==> src/rtl/ps2_tx.sv <==
// ps2_tx: host-to-device PS/2 command transmitter with line conditioning and ACK/timeout handling.
module ps2_tx_filt #(
  parameter int FILTER = 8
) (
  input  logic clk,
  input  logic rst,
  input  logic raw,
  output logic f
);
  logic [1:0] s_q;
  logic       f_q, f_d;
  logic [7:0] c_q, c_d;
  always_comb begin
    f_d = f_q;
    c_d = 8'd0;
    if (s_q[1] != f_q) begin
      c_d = c_q + 8'd1;
      if (c_q == 8'(FILTER - 1)) begin
        f_d = s_q[1];
        c_d = 8'd0;
      end
    end
  end
  always_ff @(posedge clk) begin
    if (rst) begin
      s_q <= 2'b11;
      f_q <= 1'b1;
      c_q <= 8'd0;
    end else begin
      s_q <= {s_q[0], raw};
      f_q <= f_d;
      c_q <= c_d;
    end
  end
  assign f = f_q;
endmodule

module ps2_tx #(
  parameter int INHIBIT_CYCLES = 10000,
  parameter int REQ_CYCLES     = 200,
  parameter int FILTER         = 8,
  parameter int TIMEOUT_CYCLES = 2000000
) (
  input  logic       clk,
  input  logic       rst,
  input  logic [7:0] tx_data,
  input  logic       tx_valid,
  output logic       tx_ready,
  input  logic       ps2_clk_in,
  input  logic       ps2_data_in,
  output logic       ps2_clk_oe,
  output logic       ps2_data_oe,
  output logic       busy,
  output logic       rx_mask,
  output logic       tx_done,
  output logic       tx_ack_err,
  output logic       tx_timeout
);
  typedef enum logic [2:0] {IDLE, INHIBIT, REQ, SEND, ACK, WAIT_IDLE} state_t;
  state_t      state_q, state_d;
  logic [31:0] cnt_q, cnt_d;
  logic [3:0]  bit_q, bit_d;
  logic [7:0]  byte_q, byte_d;
  logic        par_q, par_d, data_oe_q, data_oe_d, clk_prev_q;
  logic        done_q, done_d, err_q, err_d, to_q, to_d;
  logic        clk_f, data_f, fall, timeout;
  ps2_tx_filt #(.FILTER(FILTER)) u_clk_filt (.clk(clk), .rst(rst), .raw(ps2_clk_in), .f(clk_f));
  ps2_tx_filt #(.FILTER(FILTER)) u_data_filt (.clk(clk), .rst(rst), .raw(ps2_data_in), .f(data_f));
  assign fall    = clk_prev_q & ~clk_f;
  assign timeout = (state_q == SEND || state_q == ACK || state_q == WAIT_IDLE) &&
                   cnt_q == 32'(TIMEOUT_CYCLES - 1);
  always_comb begin
    state_d   = state_q;
    cnt_d     = cnt_q;
    bit_d     = bit_q;
    byte_d    = byte_q;
    par_d     = par_q;
    data_oe_d = data_oe_q;
    done_d    = 1'b0;
    err_d     = 1'b0;
    to_d      = 1'b0;
    case (state_q)
      IDLE: begin
        data_oe_d = 1'b0;
        if (tx_valid) begin
          state_d = INHIBIT;
          cnt_d   = 32'd0;
          byte_d  = tx_data;
          par_d   = ~^tx_data;
        end
      end
      INHIBIT: begin
        cnt_d = cnt_q + 32'd1;
        if (cnt_q == 32'(INHIBIT_CYCLES - 1)) begin
          state_d   = REQ;
          cnt_d     = 32'd0;
          data_oe_d = 1'b1;
        end
      end
      REQ: begin
        cnt_d = cnt_q + 32'd1;
        if (cnt_q == 32'(REQ_CYCLES - 1)) begin
          state_d = SEND;
          cnt_d   = 32'd0;
          bit_d   = 4'd0;
        end
      end
      SEND: begin
        cnt_d = cnt_q + 32'd1;
        if (fall) begin
          bit_d     = bit_q + 4'd1;
          data_oe_d = bit_q < 4'd8 ? ~byte_q[bit_q[2:0]] : bit_q == 4'd8 ? ~par_q : 1'b0;
          state_d   = bit_q == 4'd10 ? ACK : SEND;
        end
      end
      ACK: begin
        cnt_d     = cnt_q + 32'd1;
        data_oe_d = 1'b0;
        err_d     = data_f;
        state_d   = data_f ? IDLE : WAIT_IDLE;
      end
      WAIT_IDLE: begin
        cnt_d = cnt_q + 32'd1;
        if (clk_f && data_f) begin
          done_d  = 1'b1;
          state_d = IDLE;
        end
      end
      default: state_d = IDLE;
    endcase
    // A timeout overrides whatever the edge logic decided this cycle.
    if (timeout) begin
      state_d   = IDLE;
      data_oe_d = 1'b0;
      to_d      = 1'b1;
      done_d    = 1'b0;
      err_d     = 1'b0;
    end
  end
  always_ff @(posedge clk) begin
    if (rst) begin
      state_q    <= IDLE;
      cnt_q      <= 32'd0;
      bit_q      <= 4'd0;
      byte_q     <= 8'd0;
      par_q      <= 1'b0;
      data_oe_q  <= 1'b0;
      clk_prev_q <= 1'b1;
      done_q     <= 1'b0;
      err_q      <= 1'b0;
      to_q       <= 1'b0;
    end else begin
      state_q    <= state_d;
      cnt_q      <= cnt_d;
      bit_q      <= bit_d;
      byte_q     <= byte_d;
      par_q      <= par_d;
      data_oe_q  <= data_oe_d;
      clk_prev_q <= clk_f;
      done_q     <= done_d;
      err_q      <= err_d;
      to_q       <= to_d;
    end
  end
  assign tx_ready    = state_q == IDLE;
  assign busy        = state_q != IDLE;
  assign rx_mask     = busy;
  assign ps2_clk_oe  = state_q == INHIBIT || state_q == REQ;
  assign ps2_data_oe = data_oe_q;
  assign tx_done     = done_q;
  assign tx_ack_err  = err_q;
  assign tx_timeout  = to_q;
endmodule

==> config.mk <==
export PLATFORM = asap7
export DESIGN_NAME = ps2_tx
export DESIGN_NICKNAME = d
export VERILOG_FILES = /design/src/rtl/ps2_tx.sv
export SDC_FILE = /design/constraint.sdc
export NUM_CORES = 1
export LEC_CHECK = 0
export BUFFER_PORTS_ARGS = -buffer_cell BUFx4_ASAP7_75t_R
export CAP_MARGIN = 20
export CORE_MARGIN = 1
export CORE_UTILIZATION = 25
export CORNER = BC
export DETAILED_ROUTE_END_ITERATION = 12
export SLEW_MARGIN = 20
export SYNTH_ARGS = -nofsm -noshare
export SYNTH_HDL_FRONTEND = slang
export SYNTH_SLANG_ARGS = --single-unit
==> constraint.sdc <==
# times in ps, capacitances in fF
create_clock -name clk -period 700 [get_ports clk]
set_input_delay 140 -clock clk [delete_from_list [all_inputs] [get_ports clk]]
set_output_delay 140 -clock clk [all_outputs]
set_load 5 [all_outputs]
Yosys cells after proc, flatten, opt, wreduce, memory -nomap -nowiden
Cells that the tools add are included.

$add $sub $neg: 4. Order comparisons: 2. Equality and inequality tests: 19. Mux-type cells: 24. Bitwise gates (word level): 8. Reduce and logical (&&, ||, !) cells: 25.

Operators by type and width (count): one-hot mux 32 bit (4 select lines) (1); 2-to-1 mux 32 bit (3); adder 32 x 1 -> 32 bit, second input constant (1); equality test 32 x 14 -> 1 bit, second input constant (1); equality test 32 x 21 -> 1 bit, second input constant (1); equality test 32 x 8 -> 1 bit, second input constant (1); 2-to-1 mux 3 bit (7); one-hot mux 3 bit (6 select lines) (1); adder 8 x 1 -> 8 bit, second input constant (2); equality test 8 x 3 -> 1 bit, second input constant (2); OR reduction 3 bit (5); equality test 4 bit, second input constant (2); 2-to-1 mux 4 bit (2); != test 2 bit, second input constant (4); one-hot mux 4 bit (2 select lines) (1); AND reduction 2 bit (4); XNOR reduction 8 bit (1); 2-to-1 mux 1 bit (7); NOT 1 bit (7); equality test 3 x 2 -> 1 bit, second input constant (2); equality test 3 bit, second input constant (2); AND reduction 3 bit (2); nonzero test 3 bit (2); AND reduction 5 bit (1); 15 further kinds (20).

Register bits: 75. Bits of input ports: 13. Output and inout bits: 8. Word-level logic and storage cells: 98.

Depth between registers and ports, before layout
Gate-level depths: netlist of run 1.

Word-level depth: 6. Depth in mapped cells: 9. Depth with buffers taken out: 6.

By module
From an unflattened synthesis of run 1, not the netlist that was laid out.

Cells, all modules: 413. Area total of the unflattened synthesis: 55.812 µm².

By module, submodules not included: ps2_tx (instances 1, cells an instance 321, area an instance 42.049 µm², seq. area each 15.455 µm²); ps2_tx_filt (instances 2, cells an instance 46, area an instance 6.882 µm², seq. area each 3.208 µm²).

Least setup slack after synthesis of run 1
No wires, ideal clock.

Path type: input -> register. Start: input port tx_valid. End: register cnt_q[16]. Setup time: 14.9 ps. Data arrival time: 290.3 ps. Required time: 685.1 ps. Setup slack: 394.8 ps. Stages: 7. Path buffers: 1. Path through: INVx1 -> AO211x2 -> OR3x1 -> BUFx3 -> OR5x1 -> XOR2x2 -> AND2x4.

Longest elaborated chain between the ends: 2.

RTL lines: start, declared (line 47) `input logic tx_valid,`; != test 2 bit (no source line); AND reduction 2 bit (no source line); end signal, assigned (line 154) `cnt_q <= cnt_d;`; end, declared (line 61) `logic [31:0] cnt_q, cnt_d;`.

Every way passes these cells. A chain may end at the register's enable or synchronous reset.

Worst setup path after layout of run 1
Start: register state_q[1]. End: output port ps2_clk_oe.

Longest elaborated chain between the ends: 2. Elaborated cells on any way between the ends: 3. Those cells by class: eq/ne: 2; reduce/logical: 1.

RTL lines: start, declared (line 60) `state_t state_q, state_d;`; start signal, assigned (line 153) `state_q <= state_d;`; equality test 3 x 1 -> 1 bit or equality test 3 x 2 -> 1 bit (tied branches) (line 168) `assign ps2_clk_oe = state_q == INHIBIT || state_q == REQ;`; logical OR 1 bit * (line 168); end, declared (line 51) `output logic ps2_clk_oe,`.

Mark *: on every way between the ends. The rest lies on a longest branch, timed or not.

==> metrics.cfg, run 1 <==
[run_status]
status = completed

[synth]
ys_ff_latch = 75
netlist_area_um2 = 53.8
synth.area.top_cells = DFFHQNx1, AND3x1, NAND2x1, XOR2x2, AND2x2
synth_top_area_cell = DFFHQNx1
synth_most_common_cell = DFFHQNx1
ys.flop_type = DFFHQNx1
synthArstFlopShare_pct = 0
syn_nets = 415
synth_top_area_share_pct = 40.7
postSynthAreaPerCell_um2 = 0.134
ys_warn_count = 1
syn_inst = 402
seq_area_frac_synth_pct = 40.7
synth_common_cells = DFFHQNx1, AND3x1, NAND2x1
synth_cell_types = 30

[die]
core.rowCount = 54
dieHeight_um = 16.7
ios = 21
die_area_um2 = 278
coreArea_um2 = 213
initial_core_util_pct = 25.2
die_w_um = 16.7

[setup_path]
arrival_ps = 221
cp-end-kind = output port
worstReg2RegEnd = cnt_q[15]
cp_max_fo = 14
cp.required_ps = 560
reg2regPathDepth = 6
start_kind = register
r2r_start = state_q[1]
rrSetupSlack_ps = 397
critPathKind = reg2out

[hold_path]
worstHoldPathType = reg2reg
min_to = u_data_filt.s_q[1]
worst_hold_startpoint = u_data_filt.s_q[0]
min_path_cells = 1

[cells_and_area]
syn_to_final_growth_pct = 11.0
drive_gt1_share_pct = 32.3
n_antenna_cell = 0
nets = 429
ff_latch_area_um2 = 21.9
multi_input_area_um2 = 29.0
fillers = 954

[timing]
fin_crit_sh_pct = 51.6
postLayoutSetupSlackWorst_ps = 339
final_hold_viol_count = 0
relSlewSlack_pct = 49.6
period_needed_ps = 361
worst_clock_skew_ps = 3.30
maxSlewViolCount = 0
tightestPinTransition_ps = 161
finalSetupViolations = 0
fmax_mhz = 2770
rsz0062_at_grt = no
fin_tns_setup_ps = 0

[detailed_routing]
via_per_inst = 6.43
avgRoutedWirePerCell_um = 1.67
ant_nets = 0
dr.pass1.iters = 3
wirelength_um = 884
drc = 0
drt-initial-drc-count = 62
vias = 3400

[clock_network]
cts_htree_levels = 3
post_cts_resized = 0
clk_pin_slew_ps = 19
cts_hold_buf = 0
cts_root_buf = BUFx4
clkLatencyLatePin_ps = 49
clockBufferDepth = 2
cts_tree = built
cts_buffers = 9
numClockSinks = 75
post-cts-setup-buffers = 0

[grt]
grt_pass1_wl_mm = 1.50
grt_usage_pct = 4.09
grt_pass1_vias = 3298
gr-total-overflow = 0
grt_max_degree = 32

[power]
power_density_nw_per_um2 = 7770
leakagePower_uw = 0.0375
peakVddDrop_mv = 1.97

[placement]
post-place-ws_ps = 361
io_buffers = 20
place_hpwl_um = 648
place_congestion = 0.533

[flow_run]
drv_cap = 0

-- through the flow --
stage	instance area, um^2	hold WS [ps]	util [%]	std cells	total power (uW)
after CTS	59.6	29.9	28.0	529	466
after floorplan	53.8	30.4	-	402	321
final	59.6	29.1	28.0	529	463
after detailed placement	57.5	30.9	26.9	513	335
after global routing	59.6	30.2	28.0	529	478
after global placement	57.5	31.1	26.9	513	334
-- cell type report --
type                       count  share of cell area (%)
timing repair buffer          20                    3.42
tap                          108                    5.28
clock buffer                  12                    3.13
inverter                      31                    2.27
multi-input combinational    279                    48.7
sequential                    75                    36.7
clock inverter                 4                   0.538
-- how the worst max path moves through the flow --
stage               depth (start not counted)  slack [ps]        from          to
global route                                4         330  state_q[1]  ps2_clk_oe
global placement                            7         364    tx_valid   cnt_q[16]
detailed placement                          7         361    tx_valid   cnt_q[16]
floorplan                                   7         395    tx_valid   cnt_q[16]
finish                                      4         339  state_q[1]  ps2_clk_oe
CTS                                         4         339  state_q[1]  ps2_clk_oe
-- placed cells by master, fill, tap and decap left out, types with 11 or more instances in the layout --
| master | Yosys | final |
|---|---|---|
| DFFHQNx1 | 75 | 75 |
| AND3x1 | 38 | 38 |
| NAND2x1 | 38 | 38 |
| INVx1 | 31 | 31 |
| AND2x2 | 30 | 30 |
| OR3x1 | 29 | 29 |
| BUFx4 | 0 | 29 |
| XOR2x2 | 20 | 20 |
| OA211x2 | 17 | 17 |
| OR2x2 | 12 | 12 |
| AO21x1 | 12 | 12 |
| XNOR2x2 | 11 | 11 |
-- state kept, by name, summed over array words and instances (netlist names), 2 cells and up --
register,flops
cnt_q,32
byte_q,8
u_clk_filt.c_q,8
u_data_filt.c_q,8
bit_q,4
state_q,3
u_clk_filt.s_q,2
u_data_filt.s_q,2
-- critical path: stages (launching register included) --
cell      delay [ps]
DFFHQNx1          74
INVx1             31
OR3x1             31
NAND2x1           11
BUFx4             23
-- cells by family after synthesis --
kind of cell / count (synthesis) / synth area share (%)
and+or+nand+nor: 196 / 33.9
DFF: 75 / 40.7
AOI/OAI and AO/OA: 52 / 10.8
buffers and inverters: 48 / 5.29
xor gates and xnor gates: 31 / 9.25
-- per-layer routing --
metal  track usage (%)  up-vias  wire (um)
M2                9.23     1843        382
M6                   0        0          0
M4                1.85       29         49
M5                1.41        0         26
M1                   -     1422          -
M3                7.61      106        426
M7                   0        -          0
-- power breakdown --
group / switching (uW) / leakage, uW / internal, uW
sequential: 15.9 / 0.0121 / 181
clock: 61.6 / 0.00187 / 73.7
combinational: 68.9 / 0.0235 / 61.9
total: 146 / 0.0375 / 317
Note: power is estimated with default switching activity, not from simulation.
==> run 2, diff against run 1 <==
Clock period 700 ps to 298 ps, I/O delays scaled along.
==> run 2 against run 1 <==
Final area is essentially flat. Clock power grew 92%. Non-clock buffer count grew 6. Count of clock-buffer cells in the layout shrank 1. Clock skew shrank 0.15 ps. Sequential power grew 130%. Total power grew 130%. Largest power group unchanged.
==> metrics.cfg, run 2 (synthesis gave the netlist of run 1 again) <==
[die]
ios = 21
dieHeight_um = 16.7
core.rowCount = 54
die_area_um2 = 278
initial_core_util_pct = 25.2
die_w_um = 16.7
coreArea_um2 = 213

[placement]
place_congestion = 0.535
place_hpwl_um = 648
io_buffers = 20

[detailed_routing]
drt-initial-drc-count = 126
ant_nets = 0
avgRoutedWirePerCell_um = 1.63
dr.pass1.iters = 4
drc = 0
via_per_inst = 6.47
vias = 3461
wirelength_um = 874

[setup_path]
cp-end-kind = output port
worstReg2RegEnd = cnt_q[31]
slowest_stage = DFFHQNx1
r2r_start = cnt_q[12]
rrSetupSlack_ps = 41
reg2regPathDepth = 6
path_cells = BUFx3 -> INVx1 -> OR3x1 -> NAND2x1 -> BUFx4
cp_max_fo = 10
cp.required_ps = 238
path_buf_inv = 3
cp_top_family = buffers and inverters
critPathKind = reg2out
slowest_delay_ps = 47
start_kind = register
arrival_ps = 206

[clock_network]
cts_hold_buf = 0
post-cts-setup-buffers = 0
clk_pin_slew_ps = 19
cts_tree = built
clockBufferDepth = 2
cts_buffers = 9
numClockSinks = 75
cts_root_buf = BUFx4
post_cts_resized = 0
cts_htree_levels = 3
clkLatencyLatePin_ps = 48

[flow_run]
drv_cap = 0

[grt]
grt_usage_pct = 4.07
grt_max_degree = 32
grt_pass1_wl_mm = 1.48
grt_pass1_vias = 3228
gr-total-overflow = 0

[cells_and_area]
ff_latch_area_um2 = 21.9
largest_register_ffs = 32
syn_to_final_growth_pct = 11.0
fillers = 947
most-common-layout-cells = DFFHQNx1, AND3x1, NAND2x1
final_core_util_pct = 28.0
n_antenna_cell = 0
multi_input_area_um2 = 29.0
final_common_cell = DFFHQNx1
nets = 435
drive_gt1_share_pct = 33.3
regMostFlops = cnt_q

[timing]
relSlewSlack_pct = 67.2
maxSlewViolCount = 0
finalSetupViolations = 0
rsz0062_at_grt = no
fin_tns_setup_ps = 0
fmax_mhz = 3770
period_needed_ps = 265
final_hold_viol_count = 0
tightestPinTransition_ps = 105
fin_crit_sh_pct = 89.0
worst_clock_skew_ps = 3.14

[hold_path]
min_path_cells = 1
worst_hold_startpoint = u_clk_filt.s_q[0]
min_to = u_clk_filt.s_q[1]
worstHoldPathType = reg2reg

[power]
peakVddDrop_mv = 3.34
leakagePower_uw = 0.0375
power_density_nw_per_um2 = 17500

[run_status]
status = completed

run 2: cell count changes in the layout (fill, tap and decap cells not counted), sizes merged:
cell	before	now
BUF	32	37
INV	35	36
run 2: per-stage QoR:
stage,area (um^2),power [uW],setup WS [ps],hold WS (ps),std cells
after global routing,59.7,1080,21.8,25.4,535
after global placement,58.0,800,43.6,31.3,519
after CTS,59.7,1050,30.7,27.7,535
final,59.7,1040,32.7,28.2,535
after detailed placement,58.0,800,39.9,31.1,519
after floorplan,53.8,754,53.1,30.4,402
run 2: worst register-to-register path, stage by stage (launching register included):
cell and delay [ps]:
DFFHQNx1 56, OR5x1 48, OR3x1 25, OR3x1 38, OR5x1 43, XOR2x2 27, AND2x4 13
run 2: final cells by class:
type	count	area share [%]
multi-input cells	279	48.7
flip-flops and latches	75	36.6
well taps	108	5.28
repair buffers	26	4.30
inverters	31	2.27
clock buffers	11	2.13
clock inverters	5	0.709
run 2: worst max-delay path by stage:
| stage | start | to | slack [ps] | cells after the start |
|---|---|---|---|---|
| after floorplan | state_q[0] | cnt_q[16] | 53 | 9 |
| final | state_q[2] | ps2_clk_oe | 33 | 5 |
| after detailed placement | cnt_q[12] | cnt_q[31] | 40 | 6 |
| after global placement | cnt_q[12] | cnt_q[31] | 44 | 6 |
| after CTS | state_q[2] | ps2_clk_oe | 31 | 5 |
| after global routing | state_q[2] | ps2_clk_oe | 22 | 5 |
run 2: layer usage:
metal  routed length [um]  share of wire, %  global-route usage [%]
M3                    413                47                    7.44
M5                     40               4.6                    2.19
M2                    377                43                    9.12
M4                     43               4.9                    1.26
M6                      0                 0                       0
M7                      0                 0                       0
run 2: report_power, final:
group          internal, uW  total [uW]  switching (uW)
sequential              426         446            20.3
combinational           158         339             181
clock                   113         259             145
==> run 3, diff against run 2 <==
Settings changed: PLACE_DENSITY_LB_ADDON set to 0.12.
==> run 3 against run 2 <==
Critical path depth down 1. Setup slack got worse by 2.6 ps. Worst hold slack better by 1.1 ps. Non-clock buffer count grew 1. Flip-flop and latch count unchanged. Global-route usage grew 0.40 points. Die area did not move. Clock power increased by 25%. Fmax decreased by 0.96%. Core utilization rose by 0.31 points. Total power grew 6.9%. Largest cell class unchanged. Largest power group unchanged.
==> metrics.cfg, run 3 (synthesis gave the netlist of run 1 again) <==
[die]
coreArea_um2 = 213
dieHeight_um = 16.7
die_area_um2 = 278
initial_core_util_pct = 25.2
core.rowCount = 54
ios = 21
die_w_um = 16.7

[timing]
final_hold_viol_count = 0
period_needed_ps = 268
finalSetupViolations = 0
maxSlewViolCount = 0
fmax_mhz = 3730
worst_clock_skew_ps = 3.82
fin_crit_sh_pct = 89.9
tightestPinTransition_ps = 103
postLayoutSetupSlackWorst_ps = 30.1
fin_tns_setup_ps = 0
rsz0062_at_grt = no
relSlewSlack_pct = 67.8

[clock_network]
cts_tree = built
cts_root_buf = BUFx4
numClockSinks = 75
cts_buffers = 9
clk_pin_slew_ps = 20
cts_htree_levels = 3
cts_hold_buf = 0
clkLatencyLatePin_ps = 48
post_cts_resized = 0
clockBufferDepth = 2
post-cts-setup-buffers = 0

[placement]
post-place-ws_ps = 37.1
place_congestion = 0.540
place_hpwl_um = 710
place_area_um2 = 58.1
io_buffers = 20

[detailed_routing]
dr.pass1.iters = 3
ant_nets = 0
drc = 0
avgRoutedWirePerCell_um = 1.83
vias = 3430
routed-wl-m3_um = 478
m2_length_um = 433
wl_m4_um = 38
via_per_inst = 6.40
drt-initial-drc-count = 54
wirelength_um = 979

[hold_path]
worst_hold_startpoint = ps2_data_in
worstHoldPathType = in2reg
min_path_cells = 2
min_to = u_data_filt.s_q[0]

[cells_and_area]
fin_area_um2 = 60.3
drive_gt1_share_pct = 33.4
n_antenna_cell = 0
most-common-layout-cells = DFFHQNx1, AND3x1, NAND2x1
nets = 436
regMostFlops = cnt_q
largest_register_ffs = 32
final_common_cell = DFFHQNx1
fillers = 967
syn_to_final_growth_pct = 12.3

[grt]
grt_pass1_vias = 3320
gr-total-overflow = 0
grt_max_degree = 32
grt_pass1_wl_mm = 1.61
grt_usage_pct = 4.47

[power]
peakVddDrop_mv = 4.69
power_density_nw_per_um2 = 18500
leakagePower_uw = 0.0384
total_power_uw = 1120

[setup_path]
worstReg2RegEnd = cnt_q[16]
reg2regPathDepth = 6
slowest_stage = DFFHQNx1
cp.required_ps = 238
slowest_delay_ps = 62
start_kind = register
r2r_start = cnt_q[1]
cp_max_fo = 9
cp-end-kind = output port
arrival_ps = 208
critPathKind = reg2out
path_cells = INVx1 -> OR3x1 -> NAND2x1 -> BUFx4
rrSetupSlack_ps = 39

[flow_run]
drv_cap = 0

[run_status]
status = completed

-- run 3: how the worst max path moves through the flow --
| stage | from | to | slack [ps] | cells past startpoint |
|---|---|---|---|---|
| floorplan | state_q[0] | cnt_q[16] | 53 | 9 |
| global placement | cnt_q[1] | cnt_q[16] | 41 | 6 |
| detailed placement | cnt_q[1] | cnt_q[16] | 37 | 6 |
| CTS | state_q[0] | ps2_clk_oe | 28 | 4 |
| global route | state_q[0] | ps2_clk_oe | 19 | 4 |
| finish | state_q[0] | ps2_clk_oe | 30 | 4 |
-- run 3: per-layer routing --
metal  part of all wire, %  global-route usage, %  vias up
M7                       0                      0        -
M6                       0                      0        0
M5                     2.9                   1.52        0
M4                     3.9                   1.56       23
M3                      49                   8.79       97
M2                      44                   9.90     1874
M1                       -                      -     1436
-- run 3: through the flow --
stage | cells | utilization (%) | hold slack, ps
2_1_floorplan | 402 | - | 30.4
3_3_place_gp | 520 | 27.2 | 31.3
3_5_place_dp | 520 | 27.2 | 31.5
4_1_cts | 536 | 28.3 | 27.0
5_1_grt | 536 | 28.3 | 25.0
6_report | 536 | 28.3 | 29.3
-- run 3: where the power goes --
group	leakage, uW	internal, uW	switching (uW)
Sequential	0.0121	426	26.0
Clock	0.00190	177	149
Combinational	0.0244	160	179
-- run 3: cell type report --
class	instances	area (um^2)	share of cell area [%]
clock buffer	13	1.94	3.21
clock inverter	3	0.277	0.459
inverter	31	1.36	2.25
multi-input combinational	279	29.0	48.1
sequential	75	21.9	36.2
tap	108	3.15	5.22
timing repair buffer	27	2.71	4.49
-- run 3: worst max-delay path: cells and delay by family, from the launching register on --
| kind | cells | cell delay (ps) |
|---|---|---|
| buffers and inverters | 2 | 53 |
| DFF | 1 | 62 |
| and+or+nand+nor | 2 | 44 |
